$ cat config.mk
export PLATFORM = ihp-sg13g2
export DESIGN_NAME = rdmap_hdr_gen_q_flat
export DESIGN_NICKNAME = d
export VERILOG_FILES = /design/src/rtl/rdmap_hdr_gen_q_if.sv /design/src/rtl/rdmap_hdr_gen_q.sv /design/src/flat_wrapper.sv
export SDC_FILE = /design/constraint.sdc
export NUM_CORES = 1
export LEC_CHECK = 0
export BUFFER_PORTS_ARGS = -buffer_cell sg13g2_buf_2
export CAP_MARGIN = 5
export CELL_PAD_IN_SITES_DETAIL_PLACEMENT = 1
export CELL_PAD_IN_SITES_GLOBAL_PLACEMENT = 1
export CORE_MARGIN = 20
export CORE_UTILIZATION = 25
export CTS_BUF_LIST = sg13g2_buf_4
export CTS_CLUSTER_SIZE = 5
export DETAILED_ROUTE_END_ITERATION = 16
export GPL_ROUTABILITY_DRIVEN = 0
export GPL_TIMING_DRIVEN = 1
export PLACE_DENSITY_LB_ADDON = 0.1
export SYNTH_ARGS = -nofsm -noshare
export SYNTH_HDL_FRONTEND = slang
export SYNTH_SLANG_ARGS = --single-unit
$ cat constraint.sdc
create_clock -name clock -period 1.6 [get_ports clock]
set_clock_uncertainty 0.1 [all_clocks]
set_input_delay 0.08 -clock clock [delete_from_list [all_inputs] [get_ports clock]]
set_output_delay 0.08 -clock clock [all_outputs]
set_load 0.03 [all_outputs]
$ cat src/rtl/rdmap_hdr_gen_q_if.sv
// rdmap_hdr_gen_q_if
// Bundles the request side (decoder -> generator), the buffer-pool side and
// the DDP side of the RDMAP header generator.
//   master : environment view (drives requests, pool status, DDP ready)
//   slave  : header generator view
// Signals:
//   infoValid/infoReady       request handshake
//   rdmaControl, rdmaWR       control word and work request
//   rgstrPtr, poolFull        buffer-register pointer and pool status
//   bufRegister, rgstrNum     one-cycle buffer registration request
//   rdmap2DdpHeader/Ctrl      FIFO head header and opcode
//   rdmap2DdpHdrValid/Ready   DDP pop handshake
//   unknownOpCnt              saturating unknown-opcode count
`timescale 1ns/1ps
interface rdmap_hdr_gen_q_if #(
  parameter int WR_W   = 52,
  parameter int CTRL_W = 16,
  parameter int HDR_W  = 56,
  parameter int PTR_W  = 5
);
  logic              infoValid;
  logic              infoReady;
  logic [CTRL_W-1:0] rdmaControl;
  logic [WR_W-1:0]   rdmaWR;
  logic [PTR_W-1:0]  rgstrPtr;
  logic              poolFull;
  logic              bufRegister;
  logic [2:0]        rgstrNum;
  logic [HDR_W-1:0]  rdmap2DdpHeader;
  logic [7:0]        rdmap2DdpCtrl;
  logic              rdmap2DdpHdrValid;
  logic              rdmap2DdpHdrReady;
  logic [7:0]        unknownOpCnt;

  modport master (
    output infoValid, rdmaControl, rdmaWR, rgstrPtr, poolFull, rdmap2DdpHdrReady,
    input  infoReady, bufRegister, rgstrNum, rdmap2DdpHeader, rdmap2DdpCtrl,
           rdmap2DdpHdrValid, unknownOpCnt
  );

  modport slave (
    input  infoValid, rdmaControl, rdmaWR, rgstrPtr, poolFull, rdmap2DdpHdrReady,
    output infoReady, bufRegister, rgstrNum, rdmap2DdpHeader, rdmap2DdpCtrl,
           rdmap2DdpHdrValid, unknownOpCnt
  );
endinterface

$ cat src/rtl/rdmap_hdr_gen_q.sv
// rdmap_hdr_gen_q
// RDMAP header generator. Takes one work request per handshake, formats a
// DDP header according to the opcode, requests buffer registration for ACKs
// and queues the headers in a show-ahead FIFO towards the DDP layer.
// Ports:
//   clock  rising-edge clock
//   reset  synchronous, active-high reset
//   bus    rdmap_hdr_gen_q_if.slave (request, pool, DDP and status signals)
`timescale 1ns/1ps
module rdmap_hdr_gen_q #(
  parameter int WR_W       = 52,
  parameter int CTRL_W     = 16,
  parameter int HDR_W      = 56,
  parameter int QN_CNT     = 4,
  parameter int QN_W       = 4,
  parameter int PTR_W      = 5,
  parameter int RGN_LSB    = 44,
  parameter int FIFO_DEPTH = 4
) (
  input logic             clock,
  input logic             reset,
  rdmap_hdr_gen_q_if.slave bus
);

  localparam int AW = $clog2(FIFO_DEPTH);

  // RCV, REQ and unknown share the raw format; unknown is kept apart so it
  // can be counted.
  typedef enum logic [1:0] {
    CLS_RAW,
    CLS_SEND,
    CLS_ACK,
    CLS_UNKNOWN
  } opClass_e;

  logic            s1Valid_q;
  logic [7:0]      s1Ctrl_q;
  logic [WR_W-1:0] s1Wr_q;
  opClass_e        s1Class_q;
  logic [QN_W-1:0] s1Ptr_q;

  logic [HDR_W-1:0] hdrMem [FIFO_DEPTH];
  logic [7:0]       ctrlMem [FIFO_DEPTH];
  logic [AW-1:0]    wrPtr_q, rdPtr_q;
  logic [AW:0]      count_q, count_d;
  logic [HDR_W-1:0] lastHdr_q;
  logic [7:0]       lastCtrl_q;
  logic [7:0]       unknownCnt_q, unknownCnt_d;

  opClass_e         opClass;
  logic [HDR_W-1:0] fmtHdr;
  logic [AW+1:0]    slotsUsed;
  logic             readyInt, accept, push, pop, headValid;
  logic             unusedBits;

  assign unusedBits = ^{bus.rdmaControl[CTRL_W-1:8], bus.rgstrPtr[PTR_W-1:QN_W]};

  // Credit uses only registered occupancy, so a pop in the same cycle does
  // not open a slot until the next cycle.
  assign slotsUsed = {1'b0, count_q} + (AW+2)'(s1Valid_q);
  assign readyInt  = !reset && !bus.poolFull && (slotsUsed < (AW+2)'(FIFO_DEPTH));
  assign accept    = bus.infoValid && readyInt;
  assign push      = s1Valid_q;
  assign headValid = (count_q != '0);
  assign pop       = headValid && bus.rdmap2DdpHdrReady;

  // Opcode decode of the incoming control word.
  always_comb begin
    opClass = CLS_UNKNOWN;
    case (bus.rdmaControl[7:0])
      8'h00:        opClass = CLS_SEND;
      8'h01, 8'h03: opClass = CLS_RAW;
      8'h07:        opClass = CLS_ACK;
      default:      opClass = CLS_UNKNOWN;
    endcase
  end

  // Stage S1: capture the accepted request and a snapshot of the pointer.
  always_ff @(posedge clock) begin
    if (reset) begin
      s1Valid_q <= 1'b0;
      s1Ctrl_q  <= '0;
      s1Wr_q    <= '0;
      s1Class_q <= CLS_RAW;
      s1Ptr_q   <= '0;
    end else begin
      s1Valid_q <= accept;
      if (accept) begin
        s1Ctrl_q  <= bus.rdmaControl[7:0];
        s1Wr_q    <= bus.rdmaWR;
        s1Class_q <= opClass;
        s1Ptr_q   <= bus.rgstrPtr[QN_W-1:0];
      end
    end
  end

  // Header formatting; ACK queue numbers are consecutive from the pointer
  // snapshot, wrapping at the queue-number width, QN0 most significant.
  always_comb begin
    fmtHdr = '0;
    case (s1Class_q)
      CLS_ACK: begin
        fmtHdr[HDR_W-1 -: 16] = s1Wr_q[WR_W-1 -: 16];
        for (int i = 0; i < QN_CNT; i++) begin
          fmtHdr[HDR_W-17-i*QN_W -: QN_W] = s1Ptr_q + QN_W'(i);
        end
      end
      CLS_SEND: fmtHdr[HDR_W-1 -: 8]    = s1Wr_q[WR_W-9 -: 8];
      default:  fmtHdr[HDR_W-1 -: WR_W] = s1Wr_q;
    endcase
  end

  assign bus.bufRegister = s1Valid_q && (s1Class_q == CLS_ACK);
  assign bus.rgstrNum    = bus.bufRegister ? s1Wr_q[RGN_LSB +: 3] : 3'd0;

  // Unknown-opcode counter sticks at 255.
  always_comb begin
    unknownCnt_d = unknownCnt_q;
    if (s1Valid_q && (s1Class_q == CLS_UNKNOWN) && (unknownCnt_q != 8'hFF)) begin
      unknownCnt_d = unknownCnt_q + 8'd1;
    end
  end

  always_ff @(posedge clock) begin
    if (reset) unknownCnt_q <= '0;
    else       unknownCnt_q <= unknownCnt_d;
  end

  // FIFO storage needs no reset: the count gates what is visible.
  always_ff @(posedge clock) begin
    if (push) begin
      hdrMem[wrPtr_q]  <= fmtHdr;
      ctrlMem[wrPtr_q] <= s1Ctrl_q;
    end
  end

  always_comb begin
    count_d = count_q;
    case ({push, pop})
      2'b10:   count_d = count_q + (AW+1)'(1);
      2'b01:   count_d = count_q - (AW+1)'(1);
      default: count_d = count_q;
    endcase
  end

  // Pointers wrap naturally since the depth is a power of two. The last
  // popped entry is kept so the outputs hold while the FIFO is empty.
  always_ff @(posedge clock) begin
    if (reset) begin
      wrPtr_q    <= '0;
      rdPtr_q    <= '0;
      count_q    <= '0;
      lastHdr_q  <= '0;
      lastCtrl_q <= '0;
    end else begin
      count_q <= count_d;
      if (push) wrPtr_q <= wrPtr_q + AW'(1);
      if (pop) begin
        rdPtr_q    <= rdPtr_q + AW'(1);
        lastHdr_q  <= hdrMem[rdPtr_q];
        lastCtrl_q <= ctrlMem[rdPtr_q];
      end
    end
  end

  assign bus.infoReady         = readyInt;
  assign bus.rdmap2DdpHdrValid = headValid;
  assign bus.rdmap2DdpHeader   = headValid ? hdrMem[rdPtr_q]  : lastHdr_q;
  assign bus.rdmap2DdpCtrl     = headValid ? ctrlMem[rdPtr_q] : lastCtrl_q;
  assign bus.unknownOpCnt      = unknownCnt_q;

endmodule

$ cat src/flat_wrapper.sv
// flat-port wrapper written by rule: the top's interface ports become plain ports
module rdmap_hdr_gen_q_flat 
#(
  parameter int WR_W       = 52,
  parameter int CTRL_W     = 16,
  parameter int HDR_W      = 56,
  parameter int QN_CNT     = 4,
  parameter int QN_W       = 4,
  parameter int PTR_W      = 5,
  parameter int RGN_LSB    = 44,
  parameter int FIFO_DEPTH = 4
)
  (clock, reset, bus_infoValid, bus_rdmaControl, bus_rdmaWR, bus_rgstrPtr, bus_poolFull, bus_rdmap2DdpHdrReady, bus_infoReady, bus_bufRegister, bus_rgstrNum, bus_rdmap2DdpHeader, bus_rdmap2DdpCtrl, bus_rdmap2DdpHdrValid, bus_unknownOpCnt);
  rdmap_hdr_gen_q_if #(.WR_W(WR_W), .CTRL_W(CTRL_W), .HDR_W(HDR_W), .PTR_W(PTR_W)) bus_i ();
  input logic clock;
  input logic reset;
  input wire logic [$bits(bus_i.infoValid)-1:0] bus_infoValid;
  input wire logic [$bits(bus_i.rdmaControl)-1:0] bus_rdmaControl;
  input wire logic [$bits(bus_i.rdmaWR)-1:0] bus_rdmaWR;
  input wire logic [$bits(bus_i.rgstrPtr)-1:0] bus_rgstrPtr;
  input wire logic [$bits(bus_i.poolFull)-1:0] bus_poolFull;
  input wire logic [$bits(bus_i.rdmap2DdpHdrReady)-1:0] bus_rdmap2DdpHdrReady;
  output wire logic [$bits(bus_i.infoReady)-1:0] bus_infoReady;
  output wire logic [$bits(bus_i.bufRegister)-1:0] bus_bufRegister;
  output wire logic [$bits(bus_i.rgstrNum)-1:0] bus_rgstrNum;
  output wire logic [$bits(bus_i.rdmap2DdpHeader)-1:0] bus_rdmap2DdpHeader;
  output wire logic [$bits(bus_i.rdmap2DdpCtrl)-1:0] bus_rdmap2DdpCtrl;
  output wire logic [$bits(bus_i.rdmap2DdpHdrValid)-1:0] bus_rdmap2DdpHdrValid;
  output wire logic [$bits(bus_i.unknownOpCnt)-1:0] bus_unknownOpCnt;
  assign bus_i.infoValid = bus_infoValid;
  assign bus_i.rdmaControl = bus_rdmaControl;
  assign bus_i.rdmaWR = bus_rdmaWR;
  assign bus_i.rgstrPtr = bus_rgstrPtr;
  assign bus_i.poolFull = bus_poolFull;
  assign bus_i.rdmap2DdpHdrReady = bus_rdmap2DdpHdrReady;
  assign bus_infoReady = bus_i.infoReady;
  assign bus_bufRegister = bus_i.bufRegister;
  assign bus_rgstrNum = bus_i.rgstrNum;
  assign bus_rdmap2DdpHeader = bus_i.rdmap2DdpHeader;
  assign bus_rdmap2DdpCtrl = bus_i.rdmap2DdpCtrl;
  assign bus_rdmap2DdpHdrValid = bus_i.rdmap2DdpHdrValid;
  assign bus_unknownOpCnt = bus_i.unknownOpCnt;
  rdmap_hdr_gen_q #(.WR_W(WR_W), .CTRL_W(CTRL_W), .HDR_W(HDR_W), .QN_CNT(QN_CNT), .QN_W(QN_W), .PTR_W(PTR_W), .RGN_LSB(RGN_LSB), .FIFO_DEPTH(FIFO_DEPTH)) u_core (.clock(clock), .reset(reset), .bus(bus_i));
endmodule
### Word level (Yosys, flattened, before mapping)

Memories as Yosys holds them, arrays and structs flattened. A register that Yosys moved wholly into a read port is not among the register bits.
Index checks and enable logic that the tools add are counted.

| storage, ports and cells | value |
|---|---|
| output and inout bits | 78 |
| logic and storage cells | 60 |
| bits in registers | 146 |
| memories | 2 |
| bits in writable memories | 240 |

Memories:

| memory | words | bits a word | read ports | clocked after memory_dff | write ports | RTL line | text |
|---|---|---|---|---|---|---|---|
| u_core.hdrMem | 4 | 52 | 1 | 1 | 1 | rdmap_hdr_gen_q.sv:42 | `logic [HDR_W-1:0] hdrMem [FIFO_DEPTH];` |
| u_core.ctrlMem | 4 | 8 | 1 | 1 | 1 | rdmap_hdr_gen_q.sv:43 | `logic [7:0] ctrlMem [FIFO_DEPTH];` |

| cells by class | value |
|---|---|
| equality and inequality tests | 9 |
| $lt $le $gt $ge | 1 |
| add/subtract/negate cells | 9 |
| muxes and demuxes | 14 |
| reductions and logical operators | 14 |

Operator list:

| kind | count |
|---|---|
| $mux W56 | 1 |
| $pmux W24 S2 | 1 |
| $mux W20 | 1 |
| $mux W8 | 2 |
| $add A4 B2 Y4 const B | 2 |
| $add A8 B1 Y8 const B | 1 |
| $eq A8 B1 Y1 const B | 1 |
| $eq A8 B2 Y1 const B | 1 |
| $eq A8 B3 Y1 const B | 1 |
| $logic_not A8 Y1 | 1 |
| $mux W2 | 4 |
| $ne A8 B8 Y1 const B | 1 |
| $logic_and A1 B1 Y1 | 7 |
| $eq A2 B2 Y1 const B | 3 |
| $pmux W2 S3 | 1 |
| $pmux W3 S2 | 1 |
| $add A2 B1 Y2 const B | 2 |
| $add A3 B1 Y4 | 1 |
| $add A4 B1 Y4 const B | 1 |
| $eq A2 B1 Y1 const B | 2 |
| $lt A4 B3 Y1 const B | 1 |
| $reduce_or A2 Y1 | 2 |
| $add A3 B1 Y3 const B | 1 |
| $mux W3 | 1 |
| 5 further kinds | 7 |

### Depth between registers and ports, before layout

Gate-level depths: netlist of run 1.

| logic depth | value |
|---|---|
| word-level depth | 4 |
| gate-level depth with buffers | 9 |
| mapped depth without buffers | 4 |

### Worst setup path before layout of run 1

OpenSTA, ideal clock, no wires.

| path | value |
|---|---|
| kind | flip-flop to flip-flop |
| start point | reg u_core.count_q[1] |
| end point | reg u_core.s1Valid_q, in the netlist u_core.push |
| period minus slack after synthesis | 1260 ps |
| slack | 340 ps |
| buffers on the path | 2 |
| cell stages (with the launch flop) | 6 |
| setup time | 121 ps |
| data arrival time | 1039 ps |
| cells stage by stage | dfrbpq_1 buf_8 and3_1 buf_2 nor4_1 and2_1 |

| between the ends | value |
|---|---|
| word-level cells in the longest chain between the ends | 4 |

Ends and longest elaborated chain:

| element | RTL line | text |
|---|---|---|
| start: declaration | rdmap_hdr_gen_q.sv:45 | `logic [AW:0] count_q, count_d;` |
| start signal: assignment | rdmap_hdr_gen_q.sv:156 | `count_q <= count_d;` |
| $add A3 B1 Y4 | rdmap_hdr_gen_q.sv:60 | `assign slotsUsed = {1'b0, count_q} + (AW+2)'(s1Valid_q);` |
| $lt A4 B3 Y1 | rdmap_hdr_gen_q.sv:61 | `assign readyInt = !reset && !bus.poolFull && (slotsUsed < (AW+2)'(FIFO_DEPTH));` |
| $logic_and A1 B1 Y1 | rdmap_hdr_gen_q.sv:61 |  |
| via bus_infoReady | flat_wrapper.sv:23 | `output wire logic [$bits(bus_i.infoReady)-1:0] bus_infoReady;` |
| $logic_and A1 B1 Y1 | rdmap_hdr_gen_q.sv:62 | `assign accept = bus.infoValid && readyInt;` |
| end signal: assignment | rdmap_hdr_gen_q.sv:87 | `s1Valid_q <= accept;` |
| end: declaration | rdmap_hdr_gen_q.sv:36 | `logic s1Valid_q;` |

The timed path passes the listed nets, and every way through them passes these cells.
A chain may end at the register's enable or synchronous reset.

==> impl_metrics.csv, run 1 <==
group,metric,value,unit
cells_and_area,nFillCells,8829,
synthesis,yosys_warnings,1,
synthesis,syn-cell-area,0.0323,mm²
floorplanning,die_x,400,µm
synthesis,synth_cells,1593,
floorplanning,start_util,0.253,
cells_and_area,fin_nets,2562,
grt,overflow,0,
floorplanning,tap_cells,0,
drt,routed_wl,73.8,mm
synthesis,yosysSeqAreaShare,0.582,
timing,setup_tns,-3.65,ns
floorplanning,io_pins,156,
cells_and_area,register_area,0.0188,mm²
drt,dr.first_iter.drc_count,356,
synthesis,yosys-top-cells-area,"dfrbpq_1 (58%), nand2_1 (8.2%), mux4_1 (7.1%), mux2_1 (6.3%), o21ai_1 (5.9%)",
run_status,failed_checks,"max-fanout violations, negative setup slack",
worst_setup_path,start_kind,"register",
placed_design,port_buffers,142,
placed_design,hpwl,55.2,mm
timing,fmax,0.586,GHz
grt,grt_max_degree,17,
worst_setup_path,critical_path_buf_inv_count,4,
power,ir_drop,0.00846,V
timing,hold_viol,0,
drt,wl_metal3,34.8,mm
synthesis,ys.flop_type,"dfrbpq_1",
worst_setup_path,critical_path.max_fanout,7,
cts,cts_root_buf,"buf_4",
worst_setup_path,worstPathRequired,1.42,ns
grt,grt_use_total,0.0609,
floorplanning,die_h,400,µm
synthesis,ys_types,33,
synthesis,ys_ff_latch,384,
drt,drc_errors,0,
worst_setup_path,critPathTopFamily,"multiplexers",
drt,firstDrtPassIters,4,
cts,cts.htree.levels,4,
cts,path_clk_slew,0.04,ns
drt,route.layer.metal2.wl,38.8,mm
grt,first_global_vias,15100,
run_status,status,"finished with violations",
worst_setup_path,crit_path_end,"bus_rdmap2DdpHeader[37]",
drt,antenna_left,0,
worst_setup_path,worst_r2r_path_depth,6,
worst_setup_path,worstReg2RegEnd,"u_core.s1Class_q[1]",
timing,layout_setup_ws,-0.108,ns
synthesis,avgSynthCellArea,20.3,µm²
worst_setup_path,path_cells,"buf_8, buf_16, buf_16, mux4_1, mux2_2, buf_8",
floorplanning,die-area,0.160,mm²
worst_setup_path,cp.depth,6,
grt,antenna_found_initial,1,
cells_and_area,post-route-util,0.339,
cells_and_area,multi_input_area,0.0121,mm²
worst_setup_path,arrival,1.53,ns
min_path,hp-class,"in2reg",
timing,fanout_violations,1,
timing,maxSlewHeadroom,0.864,
worst_setup_path,cp_slowest_stage_delay,0.25,ns
drt,top_layer,"Metal5",
cts,cts_buffer_depth,3,
drt,metal4_length,167,µm
cells_and_area,diodes,0,
worst_setup_path,r2r_slack,0.16,ns
drt,avgRoutedWirePerCell,29.3,µm
timing,setup_viol,60,
timing,worst_slew_pin_slew,0.342,ns
cts,clk-insertion-delay-late,0.52,ns
synthesis,synth_top_cell_area_share,0.582,
timing,post-route-min-period,1.71,ns
power,p_leak,5.35,µW
cts,cts_buffers,98,
timing,drv_slew,0,
worst_setup_path,crit_type,"reg2out",
timing,period_share,1.07,
worst_setup_path,critPathCaptureType,"output port",
drt,via_per_inst,5.33,
timing,grt_setup_unrepaired,"yes",
cells_and_area,drive_gt1_frac,0.158,
grt,grt_pass1_wl,111,mm
floorplanning,rows,94,
drt,num_vias,13400,
flow_run,maxCapViolCount,0,
cts,clock-sinks,384,
synthesis,synth_common_cells,"dfrbpq_1 (384), nand2_1 (365), o21ai_1 (209)",
synthesis,yosysMostFrequentCell,"dfrbpq_1",
cells_and_area,area_growth,33.7,%
worst_setup_path,reg2reg_from,"u_core.count_q[2]",
synthesis,synth_top_area_cell,"dfrbpq_1",
worst_setup_path,slowest_stage,"mux4_1",
cts,cts_tree,"built",
floorplanning,core_area,0.128,mm²
power,powerDensity,488,mW/mm²
flip-flops by register name, indices dropped and copies added (netlist names), named ones only:
name	cells
u_core.rdPtr_q	2
u_core.wrPtr_q	2
u_core.s1Class_q	2
u_core.bus.unknownOpCnt	8
u_core.lastCtrl_q	8
u_core.ctrlMem	32
u_core.count_q	3
u_core.s1Wr_q	52
u_core.s1Ctrl_q	8
u_core.s1Ptr_q	4
u_core.hdrMem	208
u_core.push	1
u_core.lastHdr_q	52
worst min-delay path by stage:
stage                   from                 to  slack (ns)  cells past startpoint
3_5_place_dp   bus_infoValid        u_core.push        0.15                      2
3_3_place_gp   bus_infoValid        u_core.push        0.15                      2
2_1_floorplan  bus_infoValid        u_core.push        0.07                      1
5_1_grt                reset  u_core.rdPtr_q[1]       0.006                      3
4_1_cts        bus_rdmaWR[9]   u_core.s1Wr_q[9]       0.006                      4
6_report               reset  u_core.rdPtr_q[1]        0.07                      3
area by class of cell:
cell class / count / area share
tie: 388 / 0.0651
timing repair buffer: 542 / 0.177
inverter: 10 / 0.00138
clock buffer: 113 / 0.0379
sequential: 384 / 0.435
multi-input combinational: 1060 / 0.280
clock inverter: 21 / 0.00264
cells in the final DEF (no fill, tap or decap), types with 83 or more instances in the layout:
cell type	Yosys	routed
dfrbpq_1	384	376
buf_4	9	159
tiehi	1	384
dlygate4sd3_1	0	137
nand2_1	365	364
o21ai_1	209	209
buf_1	73	154
buf_2	39	114
a21oi_1	83	83
mux2_1	112	94
metal layers:
| metal | global-route usage | vias up |
|---|---|---|
| Metal1 | - | 7301 |
| Metal2 | 0.139 | 6083 |
| Metal3 | 0.108 | 31 |
| Metal4 | 0 | 2 |
| Metal5 | 0 | - |
timing repair:
action,CTS,global route
resized for setup,170,49
setup endpoints to repair,66,99
pin swaps,2,6
endpoints found under the hold margin,89,2
setup buffers,28,28
hold buffers,135,2
through the flow:
stage | setup WS, ns | hold slack, ns | instances | area, µm² | power [µW]
2_1_floorplan | 0.340 | 0.0665 | 1979 | 35100 | 14900
3_3_place_gp | 0.158 | 0.147 | 2193 | 37100 | 15400
3_5_place_dp | 0.131 | 0.145 | 2193 | 37100 | 15500
4_1_cts | -0.203 | 0.00574 | 2490 | 42500 | 21200
5_1_grt | -0.297 | 0.00641 | 2518 | 43200 | 22000
6_report | -0.108 | 0.0716 | 2518 | 43200 | 21100
worst register-to-register path: stages, from the launching register on:
cell and delay [ns]:
dfrbpq_2 0.19, buf_1 0.14, or4_1 0.27, buf_8 0.11, nor4_1 0.28, buf_1 0.18
nor3_1 0.05
cells by family (layout without fill, tap and decap cells):
group / Yosys count / in the layout / synth area share
AO/OA/AOI/OAI: 366 / 366 / 0.111
XOR/XNOR: 12 / 12 / 0.00539
buffers and inverters: 147 / 686 / 0.0447
flip-flops: 384 / 384 / 0.582
multiplexers: 172 / 172 / 0.134
other: 2 / 388 / 0.000449
AND/OR/NAND/NOR: 510 / 510 / 0.123
power breakdown:
part	internal [µW]	switching, µW	total [µW]
combinational	1300	949	2250
sequential	13500	141	13600
clock	2610	2590	5210
total	17400	3680	21100
No activity file was read; power rests on OpenSTA's default activity.
==> inputs of run 2 (changes only) <==
==> constraint.sdc (replaced) <==
create_clock -name clock -period 1.6 [get_ports clock]
set_clock_uncertainty 0.1 [all_clocks]
set_input_delay 0.16 -clock clock [delete_from_list [all_inputs] [get_ports clock]]
set_output_delay 0.16 -clock clock [all_outputs]
set_load 0.03 [all_outputs]
==> impl_metrics.csv, run 2 (synthesis results as in run 1) <==
group,metric,value,unit
run_status,status,"finished with violations",
run_status,failed_checks,"max-fanout violations, negative setup slack",
floorplanning,core_area,0.128,mm²
power,ir_drop,0.0170,V
cells_and_area,top_register,"u_core.hdrMem",
power,p_int,17000,µW
grt,antenna_found_initial,1,
drt,routed_wl,72.0,mm
timing,worst_slew_pin_slew,0.306,ns
drt,num_vias,13000,
cells_and_area,reg_top3,"u_core.hdrMem (208), u_core.lastHdr_q (52), u_core.s1Wr_q (52)",
timing,hold_viol,0,
cts,path_clk_slew,0.04,ns
cts,cts_buffer_depth,3,
drt,avgRoutedWirePerCell,29.7,µm
drt,firstDrtPassIters,4,
worst_setup_path,arrival,1.51,ns
power,p_sw,3560,µW
grt,first_global_vias,14500,
power,seqPwrFrac,0.663,
worst_setup_path,worstPathRequired,1.34,ns
drt,via_per_inst,5.37,
power,switching_share,0.174,
drt,antenna_left,0,
grt,grt_max_degree,17,
floorplanning,die_x,400,µm
timing,setup_viol,61,
worst_setup_path,critical_path.max_fanout,8,
worst_setup_path,crit_type,"reg2out",
cells_and_area,drive_gt1_frac,0.155,
grt,use_metal2,0.138,
timing,post-route-min-period,1.77,ns
cts,cts_root_buf,"buf_4",
cells_and_area,fin_nets,2494,
timing,period_share,1.11,
placed_design,dp_slack,0.0499,ns
floorplanning,rows,94,
worst_setup_path,critPathCaptureType,"output port",
timing,drv_slew,0,
timing,fanout_violations,1,
floorplanning,die_h,400,µm
placed_design,dpl_cell_area,0.0371,mm²
cts,clock-sinks,384,
power,p_clk_frac,0.231,
cts,cts_tree,"built",
grt,gr-max-usage-layer,"Metal2",
flow_run,maxCapViolCount,0,
cts,cts_buffers,97,
cells_and_area,post-route-cell-area,0.0420,mm²
cells_and_area,post-route-util,0.329,
placed_design,port_buffers,142,
worst_setup_path,start_kind,"register",
cells_and_area,nFillCells,8830,
cells_and_area,final_common_cell,"tiehi",
power,finalPower,20500,µW
placed_design,hpwl,54.6,mm
floorplanning,start_util,0.253,
cts,clk-insertion-delay-late,0.51,ns
timing,grt_setup_unrepaired,"yes",
grt,grt_use_total,0.0589,
floorplanning,die-area,0.160,mm²
timing,fmax,0.564,GHz
cells_and_area,largest_register_ffs,208,
drt,drc_errors,0,
timing,maxSlewHeadroom,0.878,
grt,use_metal3,0.101,
floorplanning,io_pins,156,
cells_and_area,area_growth,29.8,%
grt,grt_use_metal4,0,
min_path,hp-class,"in2reg",
floorplanning,tap_cells,0,
timing,setup_tns,-7.90,ns
power,p_leak,5.43,µW
power,p_comb_frac,0.106,
cells_and_area,final_cell_mix,"tiehi (384), dfrbpq_1 (377), nand2_1 (364)",
drt,dr.first_iter.drc_count,307,
grt,grt_pass1_wl,108,mm
power,powerDensity,489,mW/mm²
cells_and_area,diodes,0,
timing,layout_setup_ws,-0.174,ns
grt,overflow,0,
cts,cts.htree.levels,4,
==> run 2: cell types whose count changed in the layout (fill, tap and decap cells not counted), moves of 2 or more <==
cell | before | now
buf_1 | 154 | 156
buf_4 | 159 | 123
buf_8 | 70 | 83
dlygate4sd3_1 | 137 | 74
inv_1 | 30 | 18
inv_2 | 0 | 4
mux2_1 | 94 | 98
mux2_2 | 18 | 14
==> run 2: metal layers <==
layer	up-vias	routed length (µm)
Metal1	7146	-
Metal3	22	33700
Metal2	5861	38200
Metal4	2	168
Metal5	-	14
==> run 2: layout make-up <==
type / instances / area (µm²) / area share
Timing Repair Buffer: 475 / 6670 / 0.159
Multi-Input combinational cell: 1060 / 12100 / 0.289
Clock buffer: 97 / 1410 / 0.0335
Tie cell: 388 / 2820 / 0.0671
Clock inverter: 13 / 76.2 / 0.00182
Sequential cell: 384 / 18800 / 0.448
Inverter: 10 / 68.9 / 0.00164
==> run 2: what timing repair did <==
action,CTS,global route
hold endpoints to repair,86,4
setup endpoints to repair,66,141
pin swaps,4,8
setup buffers,25,22
resized for setup,194,52
hold buffers,70,4
==> run 2: final timing paths <==
path / slack, ns / cells after the start / start / end
setup / recovery: -0.17 / 5 / register / bus_rdmap2DdpHeader[30]
hold reg to reg: 0.18 / 2 / u_core.hdrMem[2][18] / u_core.hdrMem[2][18]
setup reg to reg: 0.11 / 10 / u_core.count_q[0] / u_core.lastHdr_q[42]
hold / removal: 0.1 / 4 / bus_rdmaWR[23] / u_core.s1Wr_q[23]
==> run 2: through the flow <==
stage	hold WS [ns]	std cells
2_1_floorplan	0.147	1979
3_3_place_gp	0.171	2196
3_5_place_dp	0.175	2197
4_1_cts	0.0244	2402
5_1_grt	0.00161	2427
6_report	0.0969	2427
==> run 2: power by group through the flow <==
stage	Clock, µW	Combinational, µW	Sequential, µW
after floorplan	0	1210	13700
after global placement	0	1690	13800
after detailed placement	0	1710	13800
after CTS	4930	2110	13600
after global routing	5370	2380	13600
final	4740	2180	13600
==> run 2: critical path: stages (launching register included) <==
cell and delay (ns):
dfrbpq_2 0.23, buf_8 0.12, buf_16 0.10, mux4_1 0.29, mux2_1 0.16, buf_8 0.09
==> inputs of run 3 (changes only) <==
Settings changed: CELL_PAD_IN_SITES_DETAIL_PLACEMENT 1 to default, CELL_PAD_IN_SITES_GLOBAL_PLACEMENT 1 to default, PLACE_DENSITY_LB_ADDON 0.1 to default.
==> impl_metrics.csv, run 3 (synthesis results as in run 1) <==
group,metric,value,unit
floorplanning,core_area,0.128,mm²
timing,maxSlewHeadroom,0.873,
floorplanning,die-area,0.160,mm²
timing,fanout_violations,1,
floorplanning,tap_cells,0,
timing,layout_setup_ws,-0.150,ns
cells_and_area,diodes,0,
power,finalPower,20200,µW
grt,grt_use_total,0.0548,
flow_run,maxCapViolCount,0,
floorplanning,rows,94,
timing,hold_ws,0.100,ns
cells_and_area,final_common_cell,"tiehi",
grt,grt_max_degree,17,
placed_design,hpwl,51.4,mm
cts,cts.htree.levels,4,
timing,fmax,0.572,GHz
cells_and_area,fin_nets,2494,
cells_and_area,reg_top3,"u_core.hdrMem (208), u_core.lastHdr_q (52), u_core.s1Wr_q (52)",
cts,path_clk_slew,0.04,ns
drt,routed_wl,67.2,mm
timing,hold_viol,0,
cts,cts_tree,"built",
drt,num_vias,12900,
drt,dr.first_iter.drc_count,444,
timing,worst_slew_pin_slew,0.319,ns
min_path,hp-class,"in2reg",
cts,clk-insertion-delay-late,0.51,ns
worst_setup_path,crit_type,"reg2reg",
grt,grt_pass1_wl,101,mm
floorplanning,die_h,400,µm
cells_and_area,area_growth,27.0,%
timing,period_share,1.09,
worst_setup_path,start_kind,"register",
cts,clock-sinks,384,
grt,overflow,0,
worst_setup_path,worstPathRequired,1.88,ns
floorplanning,start_util,0.253,
cells_and_area,top_register,"u_core.hdrMem",
grt,antenna_found_initial,0,
power,p_leak,5.63,µW
drt,firstDrtPassIters,4,
drt,avgRoutedWirePerCell,27.7,µm
cells_and_area,final_cell_mix,"tiehi (384), dfrbpq_1 (377), nand2_1 (363)",
worst_setup_path,arrival,2.03,ns
drt,via_per_inst,5.31,
floorplanning,io_pins,156,
grt,first_global_vias,13900,
timing,setup_viol,61,
placed_design,port_buffers,142,
timing,grt_setup_unrepaired,"yes",
floorplanning,die_x,400,µm
cells_and_area,drive_gt1_frac,0.148,
run_status,failed_checks,"max-fanout violations, negative setup slack",
drt,antenna_left,0,
worst_setup_path,critPathCaptureType,"register",
power,ir_drop,0.00922,V
run_status,status,"finished with violations",
cells_and_area,largest_register_ffs,208,
cts,cts_buffer_depth,3,
power,powerDensity,493,mW/mm²
cts,cts_buffers,97,
timing,drv_slew,0,
worst_setup_path,critical_path.max_fanout,8,
timing,post-route-min-period,1.75,ns
cts,cts_root_buf,"buf_4",
drt,drc_errors,0,
run 3: power by group:
group / switching, µW / total (µW) / internal [µW]
sequential: 145 / 13600 / 13500
combinational: 906 / 1980 / 1080
clock: 2390 / 4640 / 2240
run 3: metrics by stage:
stage          instances  TNS (ns)  area (µm²)  utilization  setup slack (ns)
2_1_floorplan       1979         0       35100            -             0.295
3_3_place_gp        2182         0       36800        0.289            0.0868
6_report            2425     -5.38       41100        0.322            -0.150
5_1_grt             2425    -15.46       41100        0.322            -0.295
3_5_place_dp        2185         0       36900        0.289            0.0106
4_1_cts             2399     -8.50       40600        0.318            -0.186
run 3: timing repair:
action	in CTS	in global routing
setup buffers	37	27
endpoints found under the hold margin	75	0
hold buffers	70	0
setup endpoints to repair	70	94
pin swaps	4	6
gates resized for setup	133	43
run 3: cell type report:
cell class                      instances  area, µm²
Fill cell                            8247      86500
Sequential cell                       384      18800
Multi-Input combinational cell       1060      12100
Timing Repair Buffer                  475       5780
Tie cell                              388       2820
Clock buffer                           97       1410
Clock inverter                         11       70.8
Inverter                               10       59.9
run 3: final timing paths:
check,from,cells past startpoint,slack [ns],endpoint
worst max-delay path,register,16,-0.15,u_core.lastCtrl_q[0]
worst min-delay path,bus_rdmaWR[30],4,0.10,u_core.s1Wr_q[30]
worst max register to register,register,16,-0.15,u_core.lastCtrl_q[0]
worst min register to register,u_core.hdrMem[3][16],2,0.18,u_core.hdrMem[3][16]
run 3: routing by layer:
metal,GRT usage,wire [µm]
Metal5,0,6
Metal2,0.130,35900
Metal4,0,400
Metal3,0.0926,30900
run 3: worst max-delay path, stage by stage, from the launching register on:
cell and delay (ns):
dfrbpq_2 0.20, buf_8 0.11, buf_16 0.09, mux4_1 0.24, buf_1 0.08, buf_1 0.06
buf_1 0.07, buf_1 0.07, buf_1 0.06, buf_1 0.06, buf_1 0.06, buf_1 0.06
buf_1 0.06, buf_1 0.06, buf_1 0.06, buf_1 0.06, a21o_1 0.10
